===== src/rtl/risc_pkg.sv =====
// risc_pkg
// Shared constants for the small RISC CPU and its memory responder:
// bus widths, the memory-mapped I/O addresses and the opcode encoding
// (the opcodes are used by benches and the controller, not by the memory).
package risc_pkg;

  localparam int AWIDTH = 5;
  localparam int DWIDTH = 8;

  localparam int IO_IN_ADDR  = 'h1E;
  localparam int IO_OUT_ADDR = 'h1F;

  typedef enum logic [2:0] {
    HLT = 3'd0,
    SKZ = 3'd1,
    ADD = 3'd2,
    AND = 3'd3,
    XOR = 3'd4,
    LDA = 3'd5,
    STO = 3'd6,
    JMP = 3'd7
  } opcode_t;

endpackage


===== src/rtl/mem_array.sv =====
// mem_array
// Plain 2^AWIDTH x DWIDTH storage with one synchronous write port and one
// synchronous read port. The read register holds its value when re is low
// and clears on rst; the storage itself is never cleared.
// Ports:
//   clk, rst          clock, synchronous active-high reset (read register only)
//   we, waddr, wdata  write port
//   re, raddr, rdata  registered read port
import risc_pkg::*;

module mem_array #(
  parameter int AWIDTH = risc_pkg::AWIDTH,
  parameter int DWIDTH = risc_pkg::DWIDTH
) (
  input  logic              clk,
  input  logic              rst,
  input  logic              we,
  input  logic [AWIDTH-1:0] waddr,
  input  logic [DWIDTH-1:0] wdata,
  input  logic              re,
  input  logic [AWIDTH-1:0] raddr,
  output logic [DWIDTH-1:0] rdata
);

  logic [DWIDTH-1:0] mem [2**AWIDTH];

  always_ff @(posedge clk) begin
    if (we) mem[waddr] <= wdata;
  end

  always_ff @(posedge clk) begin
    if (rst)     rdata <= '0;
    else if (re) rdata <= mem[raddr];
  end

endmodule


===== src/rtl/mem_responder.sv =====
// mem_responder
// Single-port memory responder for the CPU memory bus. Bus writes commit on
// the rising edge of wr only; reads are registered with one cycle latency.
// A backdoor load port preloads code whenever the bus is not using the array.
// Optional feature macro: MEM_IO_EN adds an input byte at 0x1E and an output
// register at 0x1F in place of the RAM words at those addresses.
// Ports:
//   clk, rst                      clock, synchronous active-high reset
//   addr, rd, wr, data_in         bus address, read/write strobes, write data
//   data_out, data_valid          registered read data and its valid flag
//   ld_en, ld_addr, ld_data       backdoor load port
//   err                           sticky protocol error (cleared by rst)
//   io_in, io_out, io_out_stb     I/O page (MEM_IO_EN builds only)
import risc_pkg::*;

module mem_responder #(
  parameter int AWIDTH = risc_pkg::AWIDTH,
  parameter int DWIDTH = risc_pkg::DWIDTH
) (
  input  logic              clk,
  input  logic              rst,
  input  logic [AWIDTH-1:0] addr,
  input  logic              rd,
  input  logic              wr,
  input  logic [DWIDTH-1:0] data_in,
  output logic [DWIDTH-1:0] data_out,
  output logic              data_valid,
  input  logic              ld_en,
  input  logic [AWIDTH-1:0] ld_addr,
  input  logic [DWIDTH-1:0] ld_data,
  output logic              err
`ifdef MEM_IO_EN
  ,
  input  logic [DWIDTH-1:0] io_in,
  output logic [DWIDTH-1:0] io_out,
  output logic              io_out_stb
`endif
);

  logic              wr_q;
  logic              wr_rise;
  logic              rd_ok;
  logic              is_io;
  logic              bus_we;
  logic              ld_ok;
  logic              err_set;
  logic              arr_we;
  logic [AWIDTH-1:0] arr_waddr;
  logic [DWIDTH-1:0] arr_wdata;
  logic              arr_re;
  logic [DWIDTH-1:0] ram_rdata;

`ifdef MEM_IO_EN
  localparam logic [AWIDTH-1:0] IO_IN_A  = AWIDTH'(IO_IN_ADDR);
  localparam logic [AWIDTH-1:0] IO_OUT_A = AWIDTH'(IO_OUT_ADDR);

  logic              is_io_in;
  logic              is_io_out;
  logic              src_io;
  logic [DWIDTH-1:0] io_rd_q;
`endif

  // Strobe decode and arbitration. Reset masks every array write so a
  // write or load landing on the reset edge is discarded. The bus owns the
  // array whenever it reads or commits a write; a load at those times is
  // dropped and flagged.
  always_comb begin
    wr_rise = wr & ~wr_q;
    rd_ok   = rd & ~wr;
`ifdef MEM_IO_EN
    is_io_in  = (addr == IO_IN_A);
    is_io_out = (addr == IO_OUT_A);
    is_io     = is_io_in | is_io_out;
`else
    is_io     = 1'b0;
`endif
    bus_we    = wr_rise & ~is_io & ~rst;
    ld_ok     = ld_en & ~rd & ~wr_rise & ~rst;
    err_set   = (rd & wr) | (ld_en & (rd | wr_rise));
    arr_we    = bus_we | ld_ok;
    arr_waddr = bus_we ? addr : ld_addr;
    arr_wdata = bus_we ? data_in : ld_data;
    arr_re    = rd_ok & ~is_io;
  end

  mem_array #(
    .AWIDTH(AWIDTH),
    .DWIDTH(DWIDTH)
  ) u_array (
    .clk  (clk),
    .rst  (rst),
    .we   (arr_we),
    .waddr(arr_waddr),
    .wdata(arr_wdata),
    .re   (arr_re),
    .raddr(addr),
    .rdata(ram_rdata)
  );

  // Edge-detect register, read-valid flag and the sticky error.
  always_ff @(posedge clk) begin
    if (rst) begin
      wr_q       <= 1'b0;
      data_valid <= 1'b0;
      err        <= 1'b0;
    end else begin
      wr_q       <= wr;
      data_valid <= rd_ok;
      if (err_set) err <= 1'b1;
    end
  end

`ifdef MEM_IO_EN
  // I/O page. src_io remembers whether the last accepted read came from
  // the I/O page so data_out keeps showing that value while rd is low.
  always_ff @(posedge clk) begin
    if (rst) begin
      io_out     <= '0;
      io_out_stb <= 1'b0;
      src_io     <= 1'b0;
      io_rd_q    <= '0;
    end else begin
      io_out_stb <= wr_rise & is_io_out;
      if (wr_rise & is_io_out) io_out <= data_in;
      if (rd_ok) begin
        src_io <= is_io;
        if (is_io) io_rd_q <= is_io_in ? io_in : io_out;
      end
    end
  end

  assign data_out = src_io ? io_rd_q : ram_rdata;
`else
  assign data_out = ram_rdata;
`endif

endmodule


===== config.mk =====
export PLATFORM = ihp-sg13g2
export DESIGN_NAME = mem_responder
export DESIGN_NICKNAME = d
export VERILOG_FILES = /design/src/rtl/risc_pkg.sv /design/src/rtl/mem_array.sv /design/src/rtl/mem_responder.sv
export SDC_FILE = /design/constraint.sdc
export NUM_CORES = 1
export LEC_CHECK = 0
export BUFFER_PORTS_ARGS = -buffer_cell sg13g2_buf_2
export CORE_MARGIN = 20
export CORE_UTILIZATION = 61
export CTS_CLUSTER_DIAMETER = 80
export CTS_CLUSTER_SIZE = 4
export DETAILED_ROUTE_END_ITERATION = 7
export GPL_ROUTABILITY_DRIVEN = 0
export GPL_TIMING_DRIVEN = 1
export PLACE_DENSITY = 0.87
export SLEW_MARGIN = 20
export SYNTH_ARGS = -nofsm -noshare
export SYNTH_HDL_FRONTEND = slang
export SYNTH_SLANG_ARGS = --single-unit
export TNS_END_PERCENT = 20

===== constraint.sdc =====
create_clock -name clk -period 2 [get_ports clk]
set_clock_uncertainty 0.05 [all_clocks]
set_input_delay 0.5 -clock clk [delete_from_list [all_inputs] [get_ports clk]]
set_output_delay 0.5 -clock clk [all_outputs]
set_load 0.05 [all_outputs]

==> results of run 1 <==
[Yosys cell counts]
library cell / n
sg13g2_mux2_1: 306
sg13g2_dfrbpq_1: 267
sg13g2_buf_1: 50
sg13g2_mux4_1: 49
sg13g2_buf_2: 43
sg13g2_o21ai_1: 42
sg13g2_nand2_1: 29
sg13g2_nand2b_1: 26
sg13g2_nor2b_1: 15
sg13g2_a221oi_1: 13
sg13g2_nor2_1: 12
sg13g2_and2_1: 11
sg13g2_a21oi_1: 10
sg13g2_a22oi_1: 10
sg13g2_nand3_1: 9
sg13g2_a21o_1: 6
sg13g2_buf_8: 6
sg13g2_nand2_2: 4
sg13g2_nor3_1: 4
sg13g2_inv_1: 3
sg13g2_nand4_1: 3
sg13g2_or2_1: 3
sg13g2_buf_4: 2
sg13g2_nor4_1: 2
sg13g2_inv_2: 1
sg13g2_nand3b_1: 1
sg13g2_nor2b_2: 1
sg13g2_tiehi: 1
[logic make-up (layout without fill, tap and decap cells)]
family	Yosys count	after routing	share of synthesized area [%]
multiplexers	355	355	31.8
buffers and inverters	105	267	4.06
AO/OA/AOI/OAI	81	81	3.62
AND/OR/NAND/NOR	120	120	4.45
other	1	267	0.0311
flip-flops	267	267	56.0
[worst max-delay path: cells and delay by family]
kind          cells  cell delay, ns
buf+inv           3            0.57
mux               2            0.53
simple gates      2            0.34
[stage by stage]
| stage | utilization, % | cell area, µm² | worst slack [ns] |
|---|---|---|---|
| after floorplan | - | 25300 | 0.240 |
| after global placement | 68.9 | 26000 | 0.0400 |
| after detailed placement | 68.9 | 26000 | 0.0122 |
| after CTS | 80.6 | 30300 | 0.327 |
| after global routing | 80.6 | 30300 | 0.232 |
| final | 80.6 | 30300 | 0.265 |
[report_power, final]
part	internal, W	switching [W]
combinational	0.000881	0.000672
clock	0.00697	0.00236
sequential	0.00853	0.000390
[placed cells by master (no fill, tap or decap)]
master             n
sg13g2_mux2_1    306
sg13g2_dfrbpq_1  267
sg13g2_tiehi     267
sg13g2_buf_16     96
sg13g2_buf_2      79
sg13g2_buf_1      60
sg13g2_mux4_1     49
sg13g2_o21ai_1    42
sg13g2_nand2_1    29
sg13g2_nand2b_1   26
sg13g2_buf_4      16
sg13g2_nor2b_1    15
sg13g2_a221oi_1   13
sg13g2_nor2_1     12
sg13g2_and2_1     11
sg13g2_buf_8      11
sg13g2_a21oi_1    10
sg13g2_a22oi_1    10
sg13g2_nand3_1     9
sg13g2_a21o_1      6
sg13g2_inv_1       4
sg13g2_nand2_2     4
sg13g2_nor3_1      4
sg13g2_nand4_1     3
sg13g2_or2_1       3
sg13g2_nor4_1      2
sg13g2_inv_2       1
sg13g2_nor2b_2     1
sg13g2_nand3b_1    1
[registers in the layout, indices dropped and copies added, names as in the netlist]
signal	flops
wr_q	1
u_array.rdata	8
err	1
data_valid	1
u_array.mem	256
[layout make-up]
| type | count | share of cell area [%] |
|---|---|---|
| sequential | 267 | 43.1 |
| tie | 267 | 6.39 |
| timing repair buffer | 165 | 5.34 |
| clock buffer | 97 | 14.4 |
| inverter | 4 | 0.0777 |
| clock inverter | 1 | 0.0179 |
| multi-input combinational | 556 | 30.7 |
[final timing paths]
check                   start                 end  slack, ns
min reg2reg  u_array.rdata[2]    u_array.rdata[2]       0.25
max                        wr  u_array.mem[20][7]       0.27
min          u_array.rdata[2]    u_array.rdata[2]       0.25
max reg2reg              wr_q  u_array.mem[20][7]       0.28
[per-layer routing]
metal | global-route usage (%) | vias to the layer above | part of all wire (%) | wire, µm
Metal2 | 32.1 | 4339 | 53 | 27000
Metal4 | 1.48 | 17 | 7.7 | 3960
Metal5 | 0 | - | 0.15 | 79
Metal3 | 17.6 | 446 | 39 | 20200
Metal1 | - | 4222 | - | -
==> flow_metrics.tcl, run 1 <==
set metrics [dict create \
    crit_arrival_ns 1.95 \
    yosys.cell_types.count 28 \
    io_pins 41 \
    placementRows 51 \
    setup_total_negative_slack_ns 0 \
    grt_pass1_wl_um 76100 \
    timing.hold.worst.class "reg2reg" \
    clkSlewWorstSetupHoldPaths_ns 0.02 \
    drv_slew 0 \
    drtPass1Iterations 5 \
    netlist_area_mm2 0.0233 \
    htreeDepth 4 \
    register_area_mm2 0.0131 \
    postSynthRegisterBits 267 \
    number_of_global_route_vias_before_repair 9489 \
    worst_path_max_delay_cell "sg13g2_mux2_1" \
    route.detailed.drc 0 \
    finalHoldViolCount 0 \
    clkLatencyLatePin_ns 0.40 \
    drive_gt1_share_pct 15.3 \
    grt_overflow 0 \
    p_leak_nw 783 \
    area.growth.synth_to_final_pct 30.0 \
    max-vdd-ir-drop_uv 21300 \
    violated_checks "max-fanout violations" \
    post_cts_resized 0 \
    run_status "finished, violations left" \
    ff2ff_path_depth 6 \
    maxSlewHeadroom_pct 85.7 \
    post_cts_hold_buffer_count 0 \
    tritoncts_buffers 84 \
    numPlacedInstances 1259 \
    fillCellCount 1091 \
    cts_setup_buffers 0 \
    cellPowerDensity_mw_per_mm2 653 \
    dieHeight_um 236 \
    initial_utilization_pct 62.0 \
    stdcell_count 1357 \
    worstSetupEndpointType "flip-flop" \
    top_area_cell_type_share_of_the_netlist_area_pct 56.0 \
    whs_path_depth 2 \
    timing.critical_path.cells "buf_2, nand2b_1, nor2_1, buf_1, mux2_1, buf_1, mux2_1" \
    insertedDiodeCount 0 \
    drt-total-wl_um 51300 \
    tap_cells 0 \
    grt.total_usage_pct 12.4 \
    detail_route.wl_per_cell_um 37.8 \
    yosys_warnings 1 \
    setup_repair_after_global_routing_missed_its_margin "false" \
    fin_nets 1376 \
    viasPerCell 6.65 \
    final.min_clock_period_ns 1.73 \
    drtAntennaViolNets 0 \
    totalPowerFinal_w 0.0198 \
    fp.coreArea_mm2 0.0377 \
    netlist.top_cell.by_area "sg13g2_dfrbpq_1" \
    fmax_mhz 576 \
    synth_sequential_area_ratio_pct 56.0 \
    tritoncts_num_sinks 267 \
    timing.critical_path.from_type "input port" \
    multi_input_area_mm2 0.00930 \
    worst-slew-pin-transition_ns 0.359 \
    first_iter_violations 651 \
    cts.path.max_buffers 3 \
    place.port_buffers 40 \
    grt_antenna_before_repair 0 \
    grt_start_max_net_pins 17 \
    final_setup_violation_count 0 \
    vias 9024 \
    post_synth_main_area_contributors "sg13g2_dfrbpq_1 (56%), sg13g2_mux2_1 (24%), sg13g2_mux4_1 (8.0%), sg13g2_buf_2 (1.7%), sg13g2_o21ai_1 (1.6%)" \
    cp_slowest_stage_delay_ns 0.36 \
    dp_hpwl_um 32100 \
    max_fanout_violation_count 1 \
    timing.critical_path.fanout_max 8 \
    cts_root_buffer "sg13g2_buf_8" \
    die_area_mm2 0.0555 \
    chipWidth_um 236 \
    tritoncts "done" \
    netlist_instances 929 \
    maxCapViolCount 0 \
    syn_area_per_cell_um2 25.1 \
    setup.worst_path.class "in2reg" \
    timing.final.crit_share_pct 86.7 \
    required_ns 2.22 \
    hold_ws_ns 0.248 \
]
Power figures use the tool's default switching activity.
==> inputs of run 2 (changes only) <==
Settings changed: SYNTH_HIERARCHICAL from default to 1.
==> flow_metrics.tcl, run 2 <==
set metrics [dict create \
    run_status "finished, violations left" \
    dieHeight_um 237 \
    max-vdd-ir-drop_uv 9880 \
    violated_checks "max-fanout violations" \
    maxSlewHeadroom_pct 81.7 \
    cts_setup_buffers 0 \
    r2r_setup_slack_ns 0.15 \
    timing.hold.worst.class "reg2reg" \
    netlist.top_cell.by_area "sg13g2_dfrbpq_1" \
    synth_flop_cell "sg13g2_dfrbpq_1" \
    grt.total_usage_pct 11.9 \
    clkSlewWorstSetupHoldPaths_ns 0.02 \
    metal3_length_um 20300 \
    crit_arrival_ns 2.07 \
    top_flop_regs "u_array/mem: 256 flops, u_array/rdata: 8 flops" \
    max_fanout_violation_count 1 \
    fmax_mhz 541 \
    drtAntennaViolNets 0 \
    vias 8715 \
    placementRows 51 \
    postSynthRegisterBits 267 \
    drt-total-wl_um 49900 \
    whs_path_depth 2 \
    worst-slew-pin-transition_ns 0.458 \
    timing.critical_path.from_type "flip-flop" \
    netlist_area_mm2 0.0236 \
    final_setup_violation_count 0 \
    initial_utilization_pct 62.4 \
    top_area_cell_type_share_of_the_netlist_area_pct 55.4 \
    syn_area_per_cell_um2 26.9 \
    timing.critical_path.cells "nand2b_2, nor2_2, buf_4, mux2_1, nor2_1, nand2_1, nor2_1, buf_4, mux2_1" \
    critical_path.reg2reg.endpoint "u_array/mem[5][1]" \
    die_area_mm2 0.0560 \
    synth_sequential_area_ratio_pct 55.4 \
    yosys.cell_count.top_type "sg13g2_mux2_1" \
    timing.final.ws_setup_ns 0.151 \
    post_cts_resized 0 \
    htreeDepth 4 \
    insertedDiodeCount 0 \
    drv_slew 0 \
    finalHoldViolCount 0 \
    ff2ff_path_depth 9 \
    r2r-start "wr_q" \
    final_common_cell "sg13g2_mux2_1" \
    tritoncts "done" \
    tritoncts_num_sinks 267 \
    required_ns 2.22 \
    grt_overflow 0 \
    synth_commonest_cells "sg13g2_mux2_1 (268), sg13g2_dfrbpq_1 (267), sg13g2_mux4_1 (66)" \
    timing.final.crit_share_pct 92.5 \
    cts.path.max_buffers 3 \
    grt_antenna_before_repair 0 \
    cellPowerDensity_mw_per_mm2 661 \
    maxCapViolCount 0 \
    registers.top_by_ff_count "u_array/mem" \
    netlist_instances 879 \
    largest_register_ff_count 256 \
    number_of_global_route_vias_before_repair 9030 \
    final.min_clock_period_ns 1.85 \
    route.detailed.drc 0 \
    post_cts_hold_buffer_count 0 \
    tritoncts_buffers 84 \
    fin_nets 1335 \
    metal2Wirelength_um 25700 \
    worst_hold_path.endpoint "u_array/rdata[5]" \
    worst_path_max_delay_cell "sg13g2_mux2_1" \
    fillCellCount 1063 \
    grt_pass1_wl_um 73700 \
    first_iter_violations 707 \
    commonest_cells_after_routing_fill_and_taps_aside "sg13g2_mux2_1 (268), sg13g2_dfrbpq_1 (267), sg13g2_tiehi (267), sg13g2_buf_16 (96), sg13g2_mux4_1 (66)" \
    dp_hpwl_um 30800 \
    viasPerCell 6.62 \
    drive_gt1_share_pct 16.8 \
    dr_wl_metal4_um 3790 \
    worstSetupEndpointType "flip-flop" \
    top_layer "Metal5" \
    drtPass1Iterations 5 \
    place.port_buffers 40 \
    clkLatencyLatePin_ns 0.40 \
    yosys_warnings 4 \
    post_synth_main_area_contributors "sg13g2_dfrbpq_1 (55%), sg13g2_mux2_1 (21%), sg13g2_mux4_1 (11%), sg13g2_nor2_1 (1.8%), sg13g2_buf_16 (1.7%)" \
    io_pins 41 \
    timing.critical_path.fanout_max 8 \
    setup_total_negative_slack_ns 0 \
    cts_root_buffer "sg13g2_buf_8" \
    setup.worst_path.class "reg2reg" \
    chipWidth_um 237 \
    yosys.cell_types.count 28 \
    setup_repair_after_global_routing_missed_its_margin "false" \
    hold_start "u_array/rdata[5]" \
    p_leak_nw 806 \
    fp.coreArea_mm2 0.0378 \
    place_ws_ns -0.0102 \
    grt_start_max_net_pins 17 \
    cp_slowest_stage_delay_ns 0.24 \
    tap_cells 0 \
    detail_route.wl_per_cell_um 37.9 \
    area.growth.synth_to_final_pct 28.2 \
]
## run 2: cell count changes after synthesis, moves of 10 or more
| cell | delta |
|---|---|
| sg13g2_nor2_1 | +48 |
| sg13g2_mux4_1 | +17 |
| sg13g2_nand2_1 | -12 |
| sg13g2_mux2_1 | -38 |
| sg13g2_and2_1 | -11 |
| sg13g2_buf_8 | +10 |
| sg13g2_buf_1 | -17 |
| sg13g2_buf_2 | -29 |
| sg13g2_o21ai_1 | -17 |
| sg13g2_a221oi_1 | -13 |
| sg13g2_buf_4 | +21 |
| sg13g2_nand2b_1 | -14 |
## run 2: worst max path at each step
stage | from | to | slack (ns) | cells after the start
after floorplan | wr | u_array/mem[10][0] | 0.27 | 10
after global placement | wr | u_array/mem[11][4] | 0.02 | 10
after detailed placement | wr | u_array/mem[10][7] | -0.01 | 10
after CTS | wr_q | u_array/mem[5][1] | 0.18 | 9
after global routing | wr_q | u_array/mem[5][1] | 0.04 | 9
final | wr_q | u_array/mem[5][1] | 0.15 | 9
## run 2: routing by layer
| metal | vias up | track usage, % |
|---|---|---|
| Metal5 | - | 0 |
| Metal2 | 4226 | 30.9 |
| Metal3 | 436 | 17.3 |
| Metal1 | 4046 | - |
| Metal4 | 7 | 1.09 |
## run 2: logic make-up after synthesis
kind of cell           Yosys count  synth area share, %
and+or+nand+nor                135                 5.15
DFF                            267                 55.4
buffers and inverters          101                 6.43
other                            2               0.0615
AOI/OAI and AO/OA               37                 1.43
muxes                          337                 31.5
## run 2: through the flow
stage / hold WS, ns / power, W / util, % / std cells / area (µm²)
final: 0.237 / 0.0200 / 79.9 / 1316 / 30300
after global routing: 0.204 / 0.0204 / 79.9 / 1316 / 30300
after CTS: 0.210 / 0.0200 / 79.9 / 1316 / 30300
after detailed placement: 0.230 / 0.0105 / 68.4 / 1218 / 25900
after global placement: 0.228 / 0.0104 / 68.4 / 1218 / 25900
after floorplan: 0.248 / 0.0101 / - / 1144 / 25500
## run 2: critical path, delay by kind of cell (launching register included)
family / cells / cell delay (ns)
AND/OR/NAND/NOR: 5 / 0.70
multiplexers: 2 / 0.43
buffers and inverters: 2 / 0.35
flip-flops: 1 / 0.17
## run 2: report_power, final
group          internal, W  switching, W
clock network      0.00697       0.00240
registers          0.00865      0.000420
logic             0.000901      0.000663
total               0.0165       0.00349
## run 2: area by class of cell
| class | instances | area, µm² | share of cell area (%) |
|---|---|---|---|
| sequential | 267 | 13100 | 43.2 |
| multi-input combinational | 509 | 8990 | 29.7 |
| clock buffer | 97 | 4380 | 14.5 |
| tie | 267 | 1940 | 6.40 |
| timing repair buffer | 169 | 1830 | 6.05 |
| inverter | 6 | 32.7 | 0.108 |
| clock inverter | 1 | 5.44 | 0.0180 |
==> inputs of run 3 (changes only) <==
Settings changed: CORE_UTILIZATION 61 to 55, PLACE_DENSITY 0.87 to 0.83.
Clock period 2 ns to 1.69 ns, I/O delays scaled along.
==> flow_metrics.tcl, run 3 (synthesis gave the netlist of run 2 again) <==
set metrics [dict create \
    run_status "finished, violations left" \
    violated_checks "max-fanout violations" \
    grt.total_usage_pct 10.2 \
    commonest_cells_after_routing_fill_and_taps_aside "sg13g2_mux2_1 (268), sg13g2_dfrbpq_1 (267), sg13g2_tiehi (267), sg13g2_buf_16 (97), sg13g2_mux4_1 (66)" \
    detail_route.wl_per_cell_um 35.1 \
    registers.top_by_ff_count "u_array/mem" \
    htreeDepth 4 \
    largest_register_ff_count 256 \
    fp.coreArea_mm2 0.0422 \
    area.growth.synth_to_final_pct 31.1 \
    worstSetupEndpointType "flip-flop" \
    route.detailed.drc 0 \
    clkLatencyLatePin_ns 0.40 \
    tritoncts_num_sinks 267 \
    initial_utilization_pct 55.9 \
    post_cts_hold_buffer_count 0 \
    numPlacedInstances 1235 \
    p_leak_nw 1040 \
    place.port_buffers 40 \
    critical_path.reg2reg.endpoint "u_array/mem[22][6]" \
    drt-total-wl_um 46800 \
    placementRows 54 \
    grt_pass1_wl_um 69900 \
    r2r-start "wr_q" \
    dieHeight_um 247 \
    final.min_clock_period_ns 1.62 \
    timing.critical_path.from_type "flip-flop" \
    timing.final.crit_share_pct 96.1 \
    max_fanout_violation_count 1 \
    drtAntennaViolNets 0 \
    number_of_global_route_vias_before_repair 8947 \
    whs_path_depth 3 \
    timing.hold.worst.class "in2reg" \
    io_pins 41 \
    ff2ff_path_depth 9 \
    setup.worst_path.class "reg2reg" \
    grt_start_max_net_pins 17 \
    maxCapViolCount 0 \
    drive_gt1_share_pct 18.7 \
    maxSlewHeadroom_pct 88.2 \
    cts.path.max_buffers 3 \
    r2r_setup_slack_ns 0.07 \
    drv_slew 0 \
    max-vdd-ir-drop_uv 15200 \
    first_iter_violations 550 \
    worst-slew-pin-transition_ns 0.296 \
    die_area_mm2 0.0611 \
    drtPass1Iterations 5 \
    insertedDiodeCount 0 \
    tritoncts_buffers 84 \
    chipWidth_um 247 \
    grt_overflow 0 \
    finalHoldViolCount 0 \
    hold_start "ld_en" \
    setup_repair_after_global_routing_missed_its_margin "true" \
    final_setup_violation_count 0 \
    tritoncts "done" \
    timing.critical_path.fanout_max 6 \
    crit_arrival_ns 1.84 \
    fin_nets 1352 \
    final_common_cell "sg13g2_mux2_1" \
    hold_ws_ns 0.183 \
    dp_hpwl_um 30900 \
    cellPowerDensity_mw_per_mm2 763 \
    required_ns 1.90 \
    fillCellCount 1435 \
    fmax_mhz 616 \
    tap_cells 0 \
    vias 8350 \
    clkSlewWorstSetupHoldPaths_ns 0.02 \
    stdcell_count 1333 \
    grt_antenna_before_repair 0 \
    viasPerCell 6.26 \
    top_flop_regs "u_array/mem: 256 flops, u_array/rdata: 8 flops" \
    worst_hold_path.endpoint "err" \
    cts_root_buffer "sg13g2_buf_8" \
]
-- run 3: changes by cell type in the layout (fill, tap and decap cells not counted), sizes merged --
cell,delta
buf,+17
-- run 3: layout make-up --
type	count	area, µm²	area share (%)
inverters	6	32.7	0.106
repair buffers	186	2520	8.14
flip-flops and latches	267	13100	42.3
multi-input cells	509	9000	29.1
tie cells	267	1940	6.26
clock buffers	97	4380	14.1
clock inverters	1	5.44	0.0176
-- run 3: worst max-delay path by stage --
stage	end	startpoint	depth (start not counted)
after global routing	u_array/mem[22][6]	wr_q	9
final	u_array/mem[22][6]	wr_q	9
after global placement	u_array/mem[22][1]	wr	10
after CTS	u_array/mem[22][6]	wr_q	9
after floorplan	u_array/mem[10][0]	wr	10
after detailed placement	u_array/rdata[5]	addr[2]	9
-- run 3: worst max-delay path: stages, from the launching register on --
cell and delay [ns]:
sg13g2_dfrbpq_1 0.17, sg13g2_nand2b_2 0.13, sg13g2_nor2_2 0.07, sg13g2_buf_8 0.09, sg13g2_mux2_1 0.20, sg13g2_nor2b_1 0.11
sg13g2_nand2_1 0.15, sg13g2_nor2_1 0.15, sg13g2_buf_4 0.17, sg13g2_mux2_1 0.19
-- run 3: power breakdown --
part	total, W	internal, W	switching (W)
logic	0.00189	0.00112	0.000765
clock network	0.0110	0.00825	0.00280
registers	0.0107	0.0102	0.000454
total	0.0236	0.0196	0.00401
-- run 3: metrics by stage --
| step | util (%) | instance area [µm²] | worst slack [ns] | power (W) | TNS, ns |
|---|---|---|---|---|---|
| 2_1_floorplan | - | 25500 | 0.0406 | 0.0119 | 0 |
| 3_3_place_gp | 62.9 | 26600 | -0.0978 | 0.0124 | -10.19 |
| 3_5_place_dp | 62.9 | 26600 | -0.206 | 0.0125 | -14.75 |
| 4_1_cts | 73.3 | 30900 | 0.0747 | 0.0236 | 0 |
| 5_1_grt | 73.3 | 31000 | -0.0113 | 0.0241 | -0.0280 |
| 6_report | 73.3 | 31000 | 0.0661 | 0.0236 | 0 |
-- run 3: metal layers --
| layer | track usage (%) | share of wire (%) | wire [µm] |
|---|---|---|---|
| Metal4 | 0.285 | 3.9 | 1820 |
| Metal3 | 15.3 | 42 | 19500 |
| Metal2 | 26.3 | 54 | 25400 |
| Metal5 | 0 | 0 | 0 |
-- run 3: timing repair --
item,in CTS,in global routing
gates resized for setup,0,2
endpoints found under the setup margin,0,12
setup buffers,0,0
